--- config.mk ---
export PLATFORM = ihp-sg13g2
export DESIGN_NAME = shape_fill_engine
export DESIGN_NICKNAME = d
export VERILOG_FILES = /design/src/rtl/shape_fill_pkg.sv /design/src/rtl/shape_fill_engine_cmd_fifo.sv /design/src/rtl/shape_fill_engine.sv
export SDC_FILE = /design/constraint.sdc
export NUM_CORES = 1
export LEC_CHECK = 0
export BUFFER_PORTS_ARGS = -buffer_cell sg13g2_buf_2
export CAP_MARGIN = 20
export CORE_UTILIZATION = 58
export CTS_CLUSTER_DIAMETER = 40
export DETAILED_ROUTE_END_ITERATION = 10
export GPL_TIMING_DRIVEN = 0
export PLACE_DENSITY = 0.79
export SYNTH_ARGS = -nofsm -noshare
export SYNTH_HDL_FRONTEND = slang
export SYNTH_SLANG_ARGS = --single-unit
--- constraint.sdc ---
create_clock -name Clck -period 4.2 [get_ports Clck]
set_input_delay 0.21 -clock Clck [delete_from_list [all_inputs] [get_ports Clck]]
set_output_delay 0.21 -clock Clck [all_outputs]
set_load 0.01 [all_outputs]
--- src/rtl/shape_fill_pkg.sv ---
// shape_fill_pkg: mode codes, FSM encoding and command record layout for shape_fill_engine.
// Rev 1.0
`default_nettype none

package shape_fill_pkg;

  localparam logic [1:0] MODE_FILL    = 2'd0;
  localparam logic [1:0] MODE_OUTLINE = 2'd1;
  localparam logic [1:0] MODE_CIRCLE  = 2'd2;

  typedef enum logic [2:0] {
    ST_IDLE  = 3'd0,
    ST_LOAD  = 3'd1,
    ST_TEST  = 3'd2,
    ST_WRITE = 3'd3,
    ST_GAP   = 3'd4,
    ST_FIN   = 3'd5
  } state_t;

  // Record packs as {x0, y0, x1, y1, mode, color}, colour in the LSBs.
  function automatic int cmd_off_mode(input int cb);
    return cb;
  endfunction

  function automatic int cmd_off_y1(input int cb);
    return cb + 2;
  endfunction

  function automatic int cmd_off_x1(input int yb, input int cb);
    return cb + 2 + yb;
  endfunction

  function automatic int cmd_off_y0(input int xb, input int yb, input int cb);
    return cb + 2 + yb + xb;
  endfunction

  function automatic int cmd_off_x0(input int xb, input int yb, input int cb);
    return cb + 2 + 2 * yb + xb;
  endfunction

  function automatic int cmd_width(input int xb, input int yb, input int cb);
    return cb + 2 + 2 * (xb + yb);
  endfunction

endpackage

`default_nettype wire

--- src/rtl/shape_fill_engine_cmd_fifo.sv ---
// cmd_fifo: registered command queue with push, pop, flush and full/empty flags.
// Rev 1.0
`default_nettype none

module cmd_fifo #(
  parameter int WIDTH = 8,
  parameter int DEPTH = 4
) (
  input  logic             i_clk,
  input  logic             i_rst,
  input  logic             i_push,
  input  logic [WIDTH-1:0] i_data,
  input  logic             i_pop,
  input  logic             i_flush,
  output logic [WIDTH-1:0] o_data,
  output logic             o_full,
  output logic             o_empty
);

  localparam int AW = $clog2(DEPTH);

  logic [WIDTH-1:0] r_mem [DEPTH];
  logic [AW:0]      r_wr;
  logic [AW:0]      r_rd;
  logic             w_do_push;
  logic             w_do_pop;

  // Extra pointer MSB separates full from empty when the indices match.
  assign o_empty   = (r_wr == r_rd);
  assign o_full    = (r_wr[AW] != r_rd[AW]) && (r_wr[AW-1:0] == r_rd[AW-1:0]);
  assign o_data    = r_mem[r_rd[AW-1:0]];
  assign w_do_push = i_push && !o_full && !i_flush;
  assign w_do_pop  = i_pop && !o_empty && !i_flush;

  always_ff @(posedge i_clk or posedge i_rst) begin
    if (i_rst) begin
      r_wr <= '0;
      r_rd <= '0;
    end else if (i_flush) begin
      r_wr <= '0;
      r_rd <= '0;
    end else begin
      if (w_do_push) r_wr <= r_wr + 1'b1;
      if (w_do_pop)  r_rd <= r_rd + 1'b1;
    end
  end

  always_ff @(posedge i_clk) begin
    if (w_do_push) r_mem[r_wr[AW-1:0]] <= i_data;
  end

endmodule

`default_nettype wire

--- src/rtl/shape_fill_engine.sv ---
// shape_fill_engine: rasterises queued FILL / OUTLINE / CIRCLE box commands into a framebuffer write stream.
// Rev 1.0
`default_nettype none

module shape_fill_engine
  import shape_fill_pkg::*;
#(
  parameter int X_BITS     = 8,
  parameter int Y_BITS     = 7,
  parameter int COLOR_BITS = 3,
  parameter int WR_HOLD    = 3,
  parameter int FIFO_DEPTH = 4
) (
  input  logic                  Clck,
  input  logic                  Reset,
  input  logic                  cmd_valid,
  output logic                  cmd_ready,
  input  logic [X_BITS-1:0]     cmd_x0,
  input  logic [Y_BITS-1:0]     cmd_y0,
  input  logic [X_BITS-1:0]     cmd_x1,
  input  logic [Y_BITS-1:0]     cmd_y1,
  input  logic [1:0]            cmd_mode,
  input  logic [COLOR_BITS-1:0] cmd_color,
  input  logic                  abort,
  output logic [X_BITS-1:0]     pix_x,
  output logic [Y_BITS-1:0]     pix_y,
  output logic [COLOR_BITS-1:0] pix_color,
  output logic                  pix_we,
  output logic                  busy,
  output logic                  done
);

  localparam int CMD_W   = cmd_width(X_BITS, Y_BITS, COLOR_BITS);
  localparam int OFF_MD  = cmd_off_mode(COLOR_BITS);
  localparam int OFF_Y1  = cmd_off_y1(COLOR_BITS);
  localparam int OFF_X1  = cmd_off_x1(Y_BITS, COLOR_BITS);
  localparam int OFF_Y0  = cmd_off_y0(X_BITS, Y_BITS, COLOR_BITS);
  localparam int OFF_X0  = cmd_off_x0(X_BITS, Y_BITS, COLOR_BITS);
  localparam int MB      = (X_BITS > Y_BITS) ? X_BITS : Y_BITS;
  localparam int DW      = MB + 2;
  localparam int SW      = 2 * DW;
  localparam int HW      = (WR_HOLD > 1) ? $clog2(WR_HOLD) : 1;

  state_t r_state, w_state_n;

  logic [CMD_W-1:0]      w_cmd_in, w_head;
  logic                  w_full, w_empty, w_push, w_pop;
  logic [X_BITS-1:0]     r_x0, r_x1, r_x, r_pix_x;
  logic [Y_BITS-1:0]     r_y0, r_y1, r_y, r_pix_y;
  logic [1:0]            r_mode;
  logic [COLOR_BITS-1:0] r_color, r_pix_color;
  logic [X_BITS:0]       r_cx, w_sx;
  logic [Y_BITS:0]       r_cy, w_sy;
  logic [SW-1:0]         r_r2, w_re, w_dx2, w_dy2;
  logic [HW-1:0]         r_hold;
  logic [MB-1:0]         w_wx, w_wy, w_r;
  logic signed [DW-1:0]  w_dx, w_dy;
  logic signed [SW-1:0]  w_dxs, w_dys;
  logic [SW:0]           w_dist;
  logic                  w_in_circ, w_incl, w_last, w_degen;

  assign w_cmd_in  = {cmd_x0, cmd_y0, cmd_x1, cmd_y1, cmd_mode, cmd_color};
  assign cmd_ready = !w_full;
  assign w_push    = cmd_valid && cmd_ready && !abort;
  assign w_pop     = (r_state == ST_IDLE) && !w_empty && !abort;

  cmd_fifo #(
    .WIDTH (CMD_W),
    .DEPTH (FIFO_DEPTH)
  ) u_cmd_fifo (
    .i_clk   (Clck),
    .i_rst   (Reset),
    .i_push  (w_push),
    .i_data  (w_cmd_in),
    .i_pop   (w_pop),
    .i_flush (abort),
    .o_data  (w_head),
    .o_full  (w_full),
    .o_empty (w_empty)
  );

  // Geometry set up during LOAD from the latched command.
  assign w_sx    = {1'b0, r_x0} + {1'b0, r_x1};
  assign w_sy    = {1'b0, r_y0} + {1'b0, r_y1};
  assign w_wx    = MB'(r_x1 - r_x0);
  assign w_wy    = MB'(r_y1 - r_y0);
  assign w_r     = ((w_wx < w_wy) ? w_wx : w_wy) >> 1;
  assign w_re    = SW'(w_r);
  assign w_degen = (r_x1 < r_x0) || (r_y1 < r_y0);

  // Exact circle test: widened signed differences, unsigned sum one bit wider.
  assign w_dx      = $signed(DW'(r_x) - DW'(r_cx));
  assign w_dy      = $signed(DW'(r_y) - DW'(r_cy));
  assign w_dxs     = SW'(w_dx);
  assign w_dys     = SW'(w_dy);
  assign w_dx2     = $unsigned(w_dxs * w_dxs);
  assign w_dy2     = $unsigned(w_dys * w_dys);
  assign w_dist    = {1'b0, w_dx2} + {1'b0, w_dy2};
  assign w_in_circ = (w_dist <= {1'b0, r_r2});
  assign w_last    = (r_x == r_x1) && (r_y == r_y1);

  always_comb begin
    w_incl = 1'b1;
    case (r_mode)
      MODE_OUTLINE: w_incl = (r_x == r_x0) || (r_x == r_x1) || (r_y == r_y0) || (r_y == r_y1);
      MODE_CIRCLE:  w_incl = w_in_circ;
      default:      w_incl = 1'b1;
    endcase
  end

  always_ff @(posedge Clck or posedge Reset) begin
    if (Reset) r_state <= ST_IDLE;
    else       r_state <= w_state_n;
  end

  always_comb begin
    w_state_n = r_state;
    pix_we    = (r_state == ST_WRITE);
    done      = (r_state == ST_FIN);
    busy      = (r_state != ST_IDLE) || !w_empty;
    if (abort) begin
      w_state_n = ST_IDLE;
    end else begin
      case (r_state)
        ST_IDLE:  if (!w_empty) w_state_n = ST_LOAD;
        ST_LOAD:  w_state_n = w_degen ? ST_FIN : ST_TEST;
        ST_TEST:  w_state_n = w_incl ? ST_WRITE : (w_last ? ST_FIN : ST_TEST);
        ST_WRITE: if (r_hold == HW'(WR_HOLD - 1)) w_state_n = ST_GAP;
        ST_GAP:   w_state_n = w_last ? ST_FIN : ST_TEST;
        ST_FIN:   w_state_n = ST_IDLE;
        default:  w_state_n = ST_IDLE;
      endcase
    end
  end

  always_ff @(posedge Clck or posedge Reset) begin
    if (Reset) begin
      r_x0        <= '0;
      r_y0        <= '0;
      r_x1        <= '0;
      r_y1        <= '0;
      r_mode      <= '0;
      r_color     <= '0;
      r_cx        <= '0;
      r_cy        <= '0;
      r_r2        <= '0;
      r_x         <= '0;
      r_y         <= '0;
      r_hold      <= '0;
      r_pix_x     <= '0;
      r_pix_y     <= '0;
      r_pix_color <= '0;
    end else begin
      case (r_state)
        ST_IDLE: begin
          if (w_pop) begin
            r_x0    <= w_head[OFF_X0 +: X_BITS];
            r_y0    <= w_head[OFF_Y0 +: Y_BITS];
            r_x1    <= w_head[OFF_X1 +: X_BITS];
            r_y1    <= w_head[OFF_Y1 +: Y_BITS];
            r_mode  <= w_head[OFF_MD +: 2];
            r_color <= w_head[0 +: COLOR_BITS];
          end
        end
        ST_LOAD: begin
          r_cx <= w_sx >> 1;
          r_cy <= w_sy >> 1;
          r_r2 <= w_re * w_re;
          r_x  <= r_x0;
          r_y  <= r_y0;
        end
        ST_TEST: begin
          if (w_incl) begin
            r_pix_x     <= r_x;
            r_pix_y     <= r_y;
            r_pix_color <= r_color;
            r_hold      <= '0;
          end else if (!w_last) begin
            if (r_x == r_x1) begin
              r_x <= r_x0;
              r_y <= r_y + 1'b1;
            end else begin
              r_x <= r_x + 1'b1;
            end
          end
        end
        ST_WRITE: r_hold <= r_hold + 1'b1;
        ST_GAP: begin
          // The last pixel is never advanced past, so x1/y1 at full scale cannot wrap.
          if (!w_last) begin
            if (r_x == r_x1) begin
              r_x <= r_x0;
              r_y <= r_y + 1'b1;
            end else begin
              r_x <= r_x + 1'b1;
            end
          end
        end
        default: ;
      endcase
    end
  end

  assign pix_x     = r_pix_x;
  assign pix_y     = r_pix_y;
  assign pix_color = r_pix_color;

endmodule

`default_nettype wire

==> flow_summary.json, run 1 <==
{
  "instances_no_fill": 3502,
  "gp_congestion": 0.530,
  "synth.most_common_cell": "o21ai_1",
  "finalSetupViolCount": 38,
  "rsz0062_at_grt": "yes",
  "grt_start_max_net_pins": 9,
  "final_util_pct": 70.6,
  "hold_viol_final": 0,
  "max_stage_delay_ns": 0.22,
  "dp_cells": 3279,
  "insertedDiodeCount": 0,
  "min_to": "u_cmd_fifo.r_mem[3][9]",
  "cts_buffer_depth": 3,
  "cts.root.buffer_cell": "buf_8",
  "area_growth_pct": 19.2,
  "grt_pass1_vias": 22800,
  "nNetsFinal": 3522,
  "outcome": "complete, but fails checks",
  "cts_tree": "built",
  "final.period_utilization_pct": 118,
  "ant_nets": 0,
  "maxClockFrequency_ghz": 0.201,
  "drcViolationCount": 0,
  "synth-simple-area-share_pct": 22.7,
  "syn_area_sq_um": 41000,
  "die-area_sq_um": 90500,
  "synthXorXnorAreaFrac_pct": 7.65,
  "worst_slew_pin_slew_ns": 0.499,
  "cp_slowest_cell": "a21o_2",
  "viasPerCell": 6.99,
  "rr_worst_depth": 44,
  "grt_overflow": 0,
  "drive_gt1_share_pct": 14.9,
  "first_pass_iters": 5,
  "fin_skew_ns": 0.00983,
  "synth-compound-area-share_pct": 17.6,
  "groute.usage.overall_pct": 14.1,
  "r2r-start": "r_x[2]",
  "grt_pass1_wl_um": 155000,
  "hold_class": "input pin to register",
  "initial_utilization_pct": 59.2,
  "h-tree-depth": 3,
  "max-cap-violations": 0,
  "violations": "setup timing",
  "vias": 24500,
  "crit_arrival_ns": 5.14,
  "cp_data_required_time_ns": 4.37,
  "metal2_usage_pct": 35.9,
  "drtIter0Drc": 2366,
  "ys_seq_elements": 247,
  "drv_fanout": 0,
  "clock_sinks": 247,
  "end_kind": "register",
  "yosysSeqAreaShare_pct": 29.5,
  "totalWireLength_um": 102000,
  "wl_per_cell_um": 29.2,
  "io_pins": 61,
  "place_area_sq_um": 43800,
  "syn_avg_cell_area_sq_um": 14.1,
  "worstPathMaxFanout": 8,
  "cts.clk_slew.worst_paths_ns": 0.03,
  "synth-warning-count": 1,
  "synth_mux_area_share_pct": 12.5,
  "final-max-slew-violation-count": 0,
  "cts_made_buffers": 48,
  "critPathKind": "register to register",
  "r2r_end": "r_state[1]",
  "use_metal3_pct": 20.6,
  "grt_use_metal4_pct": 1.78,
  "relSlewSlack_pct": 80.1,
  "startpoint_type": "register",
  "synth_comb_area_leader": "simple AND/OR/NAND/NOR gates",
  "tap_cells": 0,
  "die_x_um": 301,
  "clkLatencyLatePin_ns": 0.31,
  "whs_path_depth": 2,
  "final_area_sq_um": 48900,
  "rrSetupSlack_ns": -0.77,
  "antenna_found_initial": 0,
  "min-delay-start": "cmd_y1[4]",
  "synth_top_area_share_pct": 29.5,
  "setup_ws_ns": -0.773,
  "fin_crit_ns": 4.97,
  "fill_cells": 3223,
  "die_height_um": 301,
  "synthTopCellsByArea": "dfrbpq_1, mux2_1, o21ai_1",
  "yosys.area.top_type": "dfrbpq_1",
  "ys_types": 41,
  "numPortBuffers": 60,
  "ys.flop_type": "dfrbpq_1",
  "ys_top_cells_by_count": "o21ai_1, nand2_1, dfrbpq_1",
  "synth_cells": 2904,
  "place_hpwl_um": 77000,
  "core_area_sq_um": 69200,
  "grt_busiest_layer": "Metal2",
  "rows": 69
}
==> worst max-delay path by stage <==
stage,startpoint,endpoint,slack (ns),cells past startpoint
6_report,r_x[2],r_state[1],-0.77,44
5_1_grt,r_cy[2],r_state[0],-1.10,40
4_1_cts,r_cy[1],pix_y[1],-0.63,38
3_5_place_dp,r_x[0],pix_y[1],-2.13,41
3_3_place_gp,r_cy[1],pix_y[1],-0.70,37
2_1_floorplan,r_cx[0],r_y[4],0.002,36
==> stage by stage <==
stage          TNS [ns]  setup slack (ns)  hold WS, ns
6_report         -27.72            -0.773        0.121
5_1_grt          -40.27             -1.10       0.0945
4_1_cts          -22.37            -0.630       0.0947
3_5_place_dp     -70.24             -2.13        0.277
3_3_place_gp     -24.12            -0.699        0.275
2_1_floorplan         0           0.00224        0.263
==> cell type report <==
| type | count | area [sq um] | area share (%) |
|---|---|---|---|
| clock inverter | 12 | 92.5 | 0.189 |
| timing repair buffer | 420 | 4210 | 8.62 |
| sequential | 247 | 12100 | 24.8 |
| clock buffer | 57 | 2320 | 4.76 |
| multi-input combinational | 2200 | 25100 | 51.4 |
| buffer | 350 | 3530 | 7.24 |
| inverter | 76 | 430 | 0.880 |
| tie | 140 | 1020 | 2.08 |
==> sequential cells by signal, indices dropped and copies added, names as in the netlist <==
register,cells
r_y,7
r_cx,8
r_cy,7
u_cmd_fifo.r_rd,3
r_x,8
r_state,3
r_x1,8
pix_x,8
u_cmd_fifo.r_wr,3
r_r2,13
pix_y,7
r_y0,7
r_mode,2
pix_color,3
r_y1,7
r_color,3
r_x0,8
u_cmd_fifo.r_mem,140
r_hold,2
==> layer usage <==
metal	up-vias	wire (um)
Metal5	-	298
Metal4	49	11700
Metal3	1715	40800
Metal2	11300	49500
Metal1	11400	-
==> cell usage in the layout, fill, tap and decap left out, types with 15 or more instances in the layout <==
| cell type | synthesis | final |
|---|---|---|
| and4_1 | 27 | 26 |
| and3_1 | 19 | 19 |
| o21ai_1 | 283 | 283 |
| buf_2 | 100 | 206 |
| nand4_1 | 39 | 39 |
| inv_1 | 72 | 72 |
| nand3_1 | 107 | 107 |
| xor2_1 | 81 | 81 |
| and2_1 | 64 | 63 |
| a21oi_2 | 12 | 25 |
| buf_4 | 50 | 69 |
| buf_1 | 208 | 435 |
| nor4_2 | 7 | 15 |
| or2_1 | 28 | 28 |
| a221oi_1 | 85 | 85 |
| nor3_1 | 102 | 92 |
| xnor2_1 | 135 | 135 |
| nand2_2 | 4 | 15 |
| a22oi_1 | 69 | 69 |
| buf_8 | 21 | 58 |
| a21o_1 | 76 | 74 |
| a21oi_1 | 166 | 153 |
| nor2_1 | 211 | 200 |
| dfrbpq_1 | 247 | 236 |
| nor4_1 | 44 | 36 |
| mux4_1 | 35 | 35 |
| tiehi | 1 | 140 |
| nor2b_1 | 49 | 43 |
| mux2_1 | 209 | 205 |
| nand2_1 | 250 | 239 |
| nand2b_1 | 60 | 57 |
| buf_16 | 1 | 59 |
==> kinds of logic after synthesis <==
family	Yosys count
flip-flops	247
multiplexers	244
other	1
AO/OA/AOI/OAI	692
XOR/XNOR	216
buffers and inverters	456
AND/OR/NAND/NOR	1048
==> timing repair <==
item,4_1_cts,5_1_grt
pin swaps,99,90
hold buffers,0,0
setup buffers,113,79
setup endpoints to repair,40,45
resized for setup,185,105
==> worst max-delay path: cells and delay by family (launching register included) <==
kind            cells  cell delay [ns]
compound gates     12             1.56
xor+xnor            2             0.22
buf+inv            20             1.93
flops               1             0.18
mux                 1             0.18
simple gates        9             0.76
Power of run 1 is left out: the tool's default activity adds up to more than one toggle a clock period on the data nets, which glitch-free logic cannot reach.
==> run 2, diff against run 1 <==
--- a/config.mk
+++ b/config.mk
@@ -5,13 +5,15 @@
 export SDC_FILE = /design/constraint.sdc
 export NUM_CORES = 1
 export LEC_CHECK = 0
+export ABC_AREA = 1
 export BUFFER_PORTS_ARGS = -buffer_cell sg13g2_buf_2
 export CAP_MARGIN = 20
 export CORE_UTILIZATION = 58
 export CTS_CLUSTER_DIAMETER = 40
+export CTS_CLUSTER_SIZE = 5
 export DETAILED_ROUTE_END_ITERATION = 10
 export GPL_TIMING_DRIVEN = 0
-export PLACE_DENSITY = 0.79
+export PLACE_DENSITY = 0.8
 export SYNTH_ARGS = -nofsm -noshare
 export SYNTH_HDL_FRONTEND = slang
 export SYNTH_SLANG_ARGS = --single-unit
==> flow_summary.json, run 2 <==
{
  "ys_types": 38,
  "area_growth_pct": 21.7,
  "viasPerCell": 5.92,
  "tap_cells": 0,
  "worst_slew_pin_slew_ns": 0.379,
  "fill_cells": 2723,
  "worstPathMaxFanout": 8,
  "cp_slowest_cell": "xor2_1",
  "initial_utilization_pct": 59.3,
  "yosys.area.top_type": "dfrbpq_1",
  "finalSetupViolCount": 45,
  "gp_congestion": 0.475,
  "clkLatencyLatePin_ns": 0.33,
  "outcome": "complete, but fails checks",
  "core_area_sq_um": 57700,
  "startpoint_type": "register",
  "metal2_usage_pct": 34.3,
  "cts_tree": "built",
  "place_hpwl_um": 56400,
  "groute.usage.overall_pct": 12.5,
  "synth-warning-count": 1,
  "synth_cells": 2711,
  "crit_top_cell": "nand2_2",
  "die_height_um": 278,
  "fin_skew_ns": 0.0132,
  "vias": 19500,
  "critPathKind": "register to register",
  "hold_class": "input pin to register",
  "route.metal3.wl_um": 27300,
  "drcViolationCount": 0,
  "ys_seq_elements": 247,
  "setup_ws_ns": -0.400,
  "totalWireLength_um": 75800,
  "grt_pass1_wl_um": 117000,
  "grt_start_max_net_pins": 9,
  "numPortBuffers": 59,
  "multi_input_area_sq_um": 18800,
  "wl_per_cell_um": 23.0,
  "route.metal4.wl_um": 7420,
  "grt_busiest_layer": "Metal2",
  "cts.clk_slew.worst_paths_ns": 0.02,
  "insertedDiodeCount": 0,
  "rsz0062_at_grt": "yes",
  "synth_top_area_share_pct": 35.4,
  "relSlewSlack_pct": 84.9,
  "io_pins": 61,
  "grt_overflow": 0,
  "grt_use_metal4_pct": 1.79,
  "ant_nets": 0,
  "grt_pass1_vias": 18100,
  "h-tree-depth": 3,
  "use_metal3_pct": 16.1,
  "maxClockFrequency_ghz": 0.217,
  "yosysSeqAreaShare_pct": 35.4,
  "die_x_um": 278,
  "cts_buffer_depth": 3,
  "first_pass_iters": 5,
  "max-cap-violations": 0,
  "clock_sinks": 247,
  "synthTopCellsByArea": "dfrbpq_1, nand2_1, o21ai_1",
  "violations": "setup timing",
  "max_stage_delay_ns": 0.24,
  "die-area_sq_um": 77200,
  "wl_metal2_um": 41000,
  "cts.root.buffer_cell": "buf_8",
  "final.period_utilization_pct": 110,
  "fin_crit_ns": 4.60,
  "final_cell_mix": "nand2_1, buf_1, o21ai_1",
  "ff_latch_area_sq_um": 12100,
  "ys_top_cells_by_count": "nand2_1, o21ai_1, inv_1",
  "rows": 63,
  "final-max-slew-violation-count": 0,
  "largest_reg_flops": 140,
  "drtIter0Drc": 1492,
  "syn_area_sq_um": 34200,
  "cp_data_required_time_ns": 4.40,
  "crit_arrival_ns": 4.80,
  "synth.most_common_cell": "nand2_1",
  "place_area_sq_um": 36500,
  "layout_commonest_cell": "nand2_1",
  "drv_fanout": 0,
  "drive_gt1_share_pct": 13.8,
  "dp_slack_ns": -1.11,
  "hold_viol_final": 0,
  "end_kind": "register",
  "antenna_found_initial": 0,
  "nNetsFinal": 3320,
  "syn_avg_cell_area_sq_um": 12.6,
  "cts_made_buffers": 63,
  "final_area_sq_um": 41700,
  "ys.flop_type": "dfrbpq_1"
}
==> run 2: changes by cell type in the layout (fill, tap and decap cells not counted), sizes merged, moves of 89 or more <==
cell | previous run | this run
nand2 | 254 | 552
inv | 88 | 336
mux2 | 209 | 8
nor3 | 104 | 15
nor2 | 214 | 303
buf | 827 | 598
==> run 2: what timing repair did <==
action	in CTS	in global routing
gates resized for setup	97	60
setup buffers	171	50
pin swaps	100	96
endpoints found under the setup margin	45	46
hold buffers	0	0
==> run 2: critical path, delay by kind of cell (launching register included) <==
family,cells,cell delay [ns]
AOI/OAI and AO/OA,5,0.60
DFF,1,0.20
xor gates and xnor gates,9,1.53
and+or+nand+nor,14,0.91
buffers and inverters,13,1.22
==> run 2: worst paths after layout <==
check | startpoint | to | slack [ns] | depth (start not counted)
worst max-delay path | r_cx[0] | pix_x[5] | -0.40 | 41
worst max register to register | r_cx[0] | pix_x[5] | -0.40 | 41
worst min-delay path | cmd_valid | u_cmd_fifo.r_wr[1] | 0.11 | 3
worst min register to register | pix_y[4] | pix_y[4] | 0.29 | 2
max in group asynchronous | Reset | r_cx[4] | 3.20 | 6
min in group asynchronous | Reset | r_y1[1] | 0.29 | 3
==> run 2: metrics by stage <==
step	setup TNS (ns)	std cells	hold WS (ns)	utilization, %
6_report	-13.35	3291	0.113	72.2
2_1_floorplan	0	2850	0.259	-
5_1_grt	-31.10	3291	0.0805	72.2
3_3_place_gp	-8.67	2909	0.273	62.0
4_1_cts	-7.91	3245	0.0841	71.3
3_5_place_dp	-32.11	3007	0.279	63.2
==> run 2: final cells by class <==
class | count | share of cell area [%]
clock inverter | 4 | 0.0566
inverter | 332 | 4.58
multi-input combinational | 1969 | 45.0
buffer | 152 | 4.34
clock buffer | 71 | 6.95
sequential | 247 | 29.1
tie | 140 | 2.44
timing repair buffer | 376 | 7.55
==> run 2: routing by layer <==
layer	part of all wire, %	vias up
Metal5	0.061	-
Metal2	54	8781
Metal4	9.8	6
Metal3	36	923
Metal1	-	9787
==> run 2: cells by family (layout without fill, tap and decap cells) <==
| logic type | after synthesis | in the layout | share of synthesized area (%) |
|---|---|---|---|
| and+or+nand+nor | 1109 | 1109 | 26.4 |
| AOI/OAI and AO/OA | 598 | 598 | 16.1 |
| buffers and inverters | 494 | 935 | 10.9 |
| xor gates and xnor gates | 254 | 254 | 10.8 |
| DFF | 247 | 247 | 35.4 |
| muxes | 8 | 8 | 0.424 |
| other | 1 | 140 | 0.0212 |
Power of run 2 is left out for the same reason.
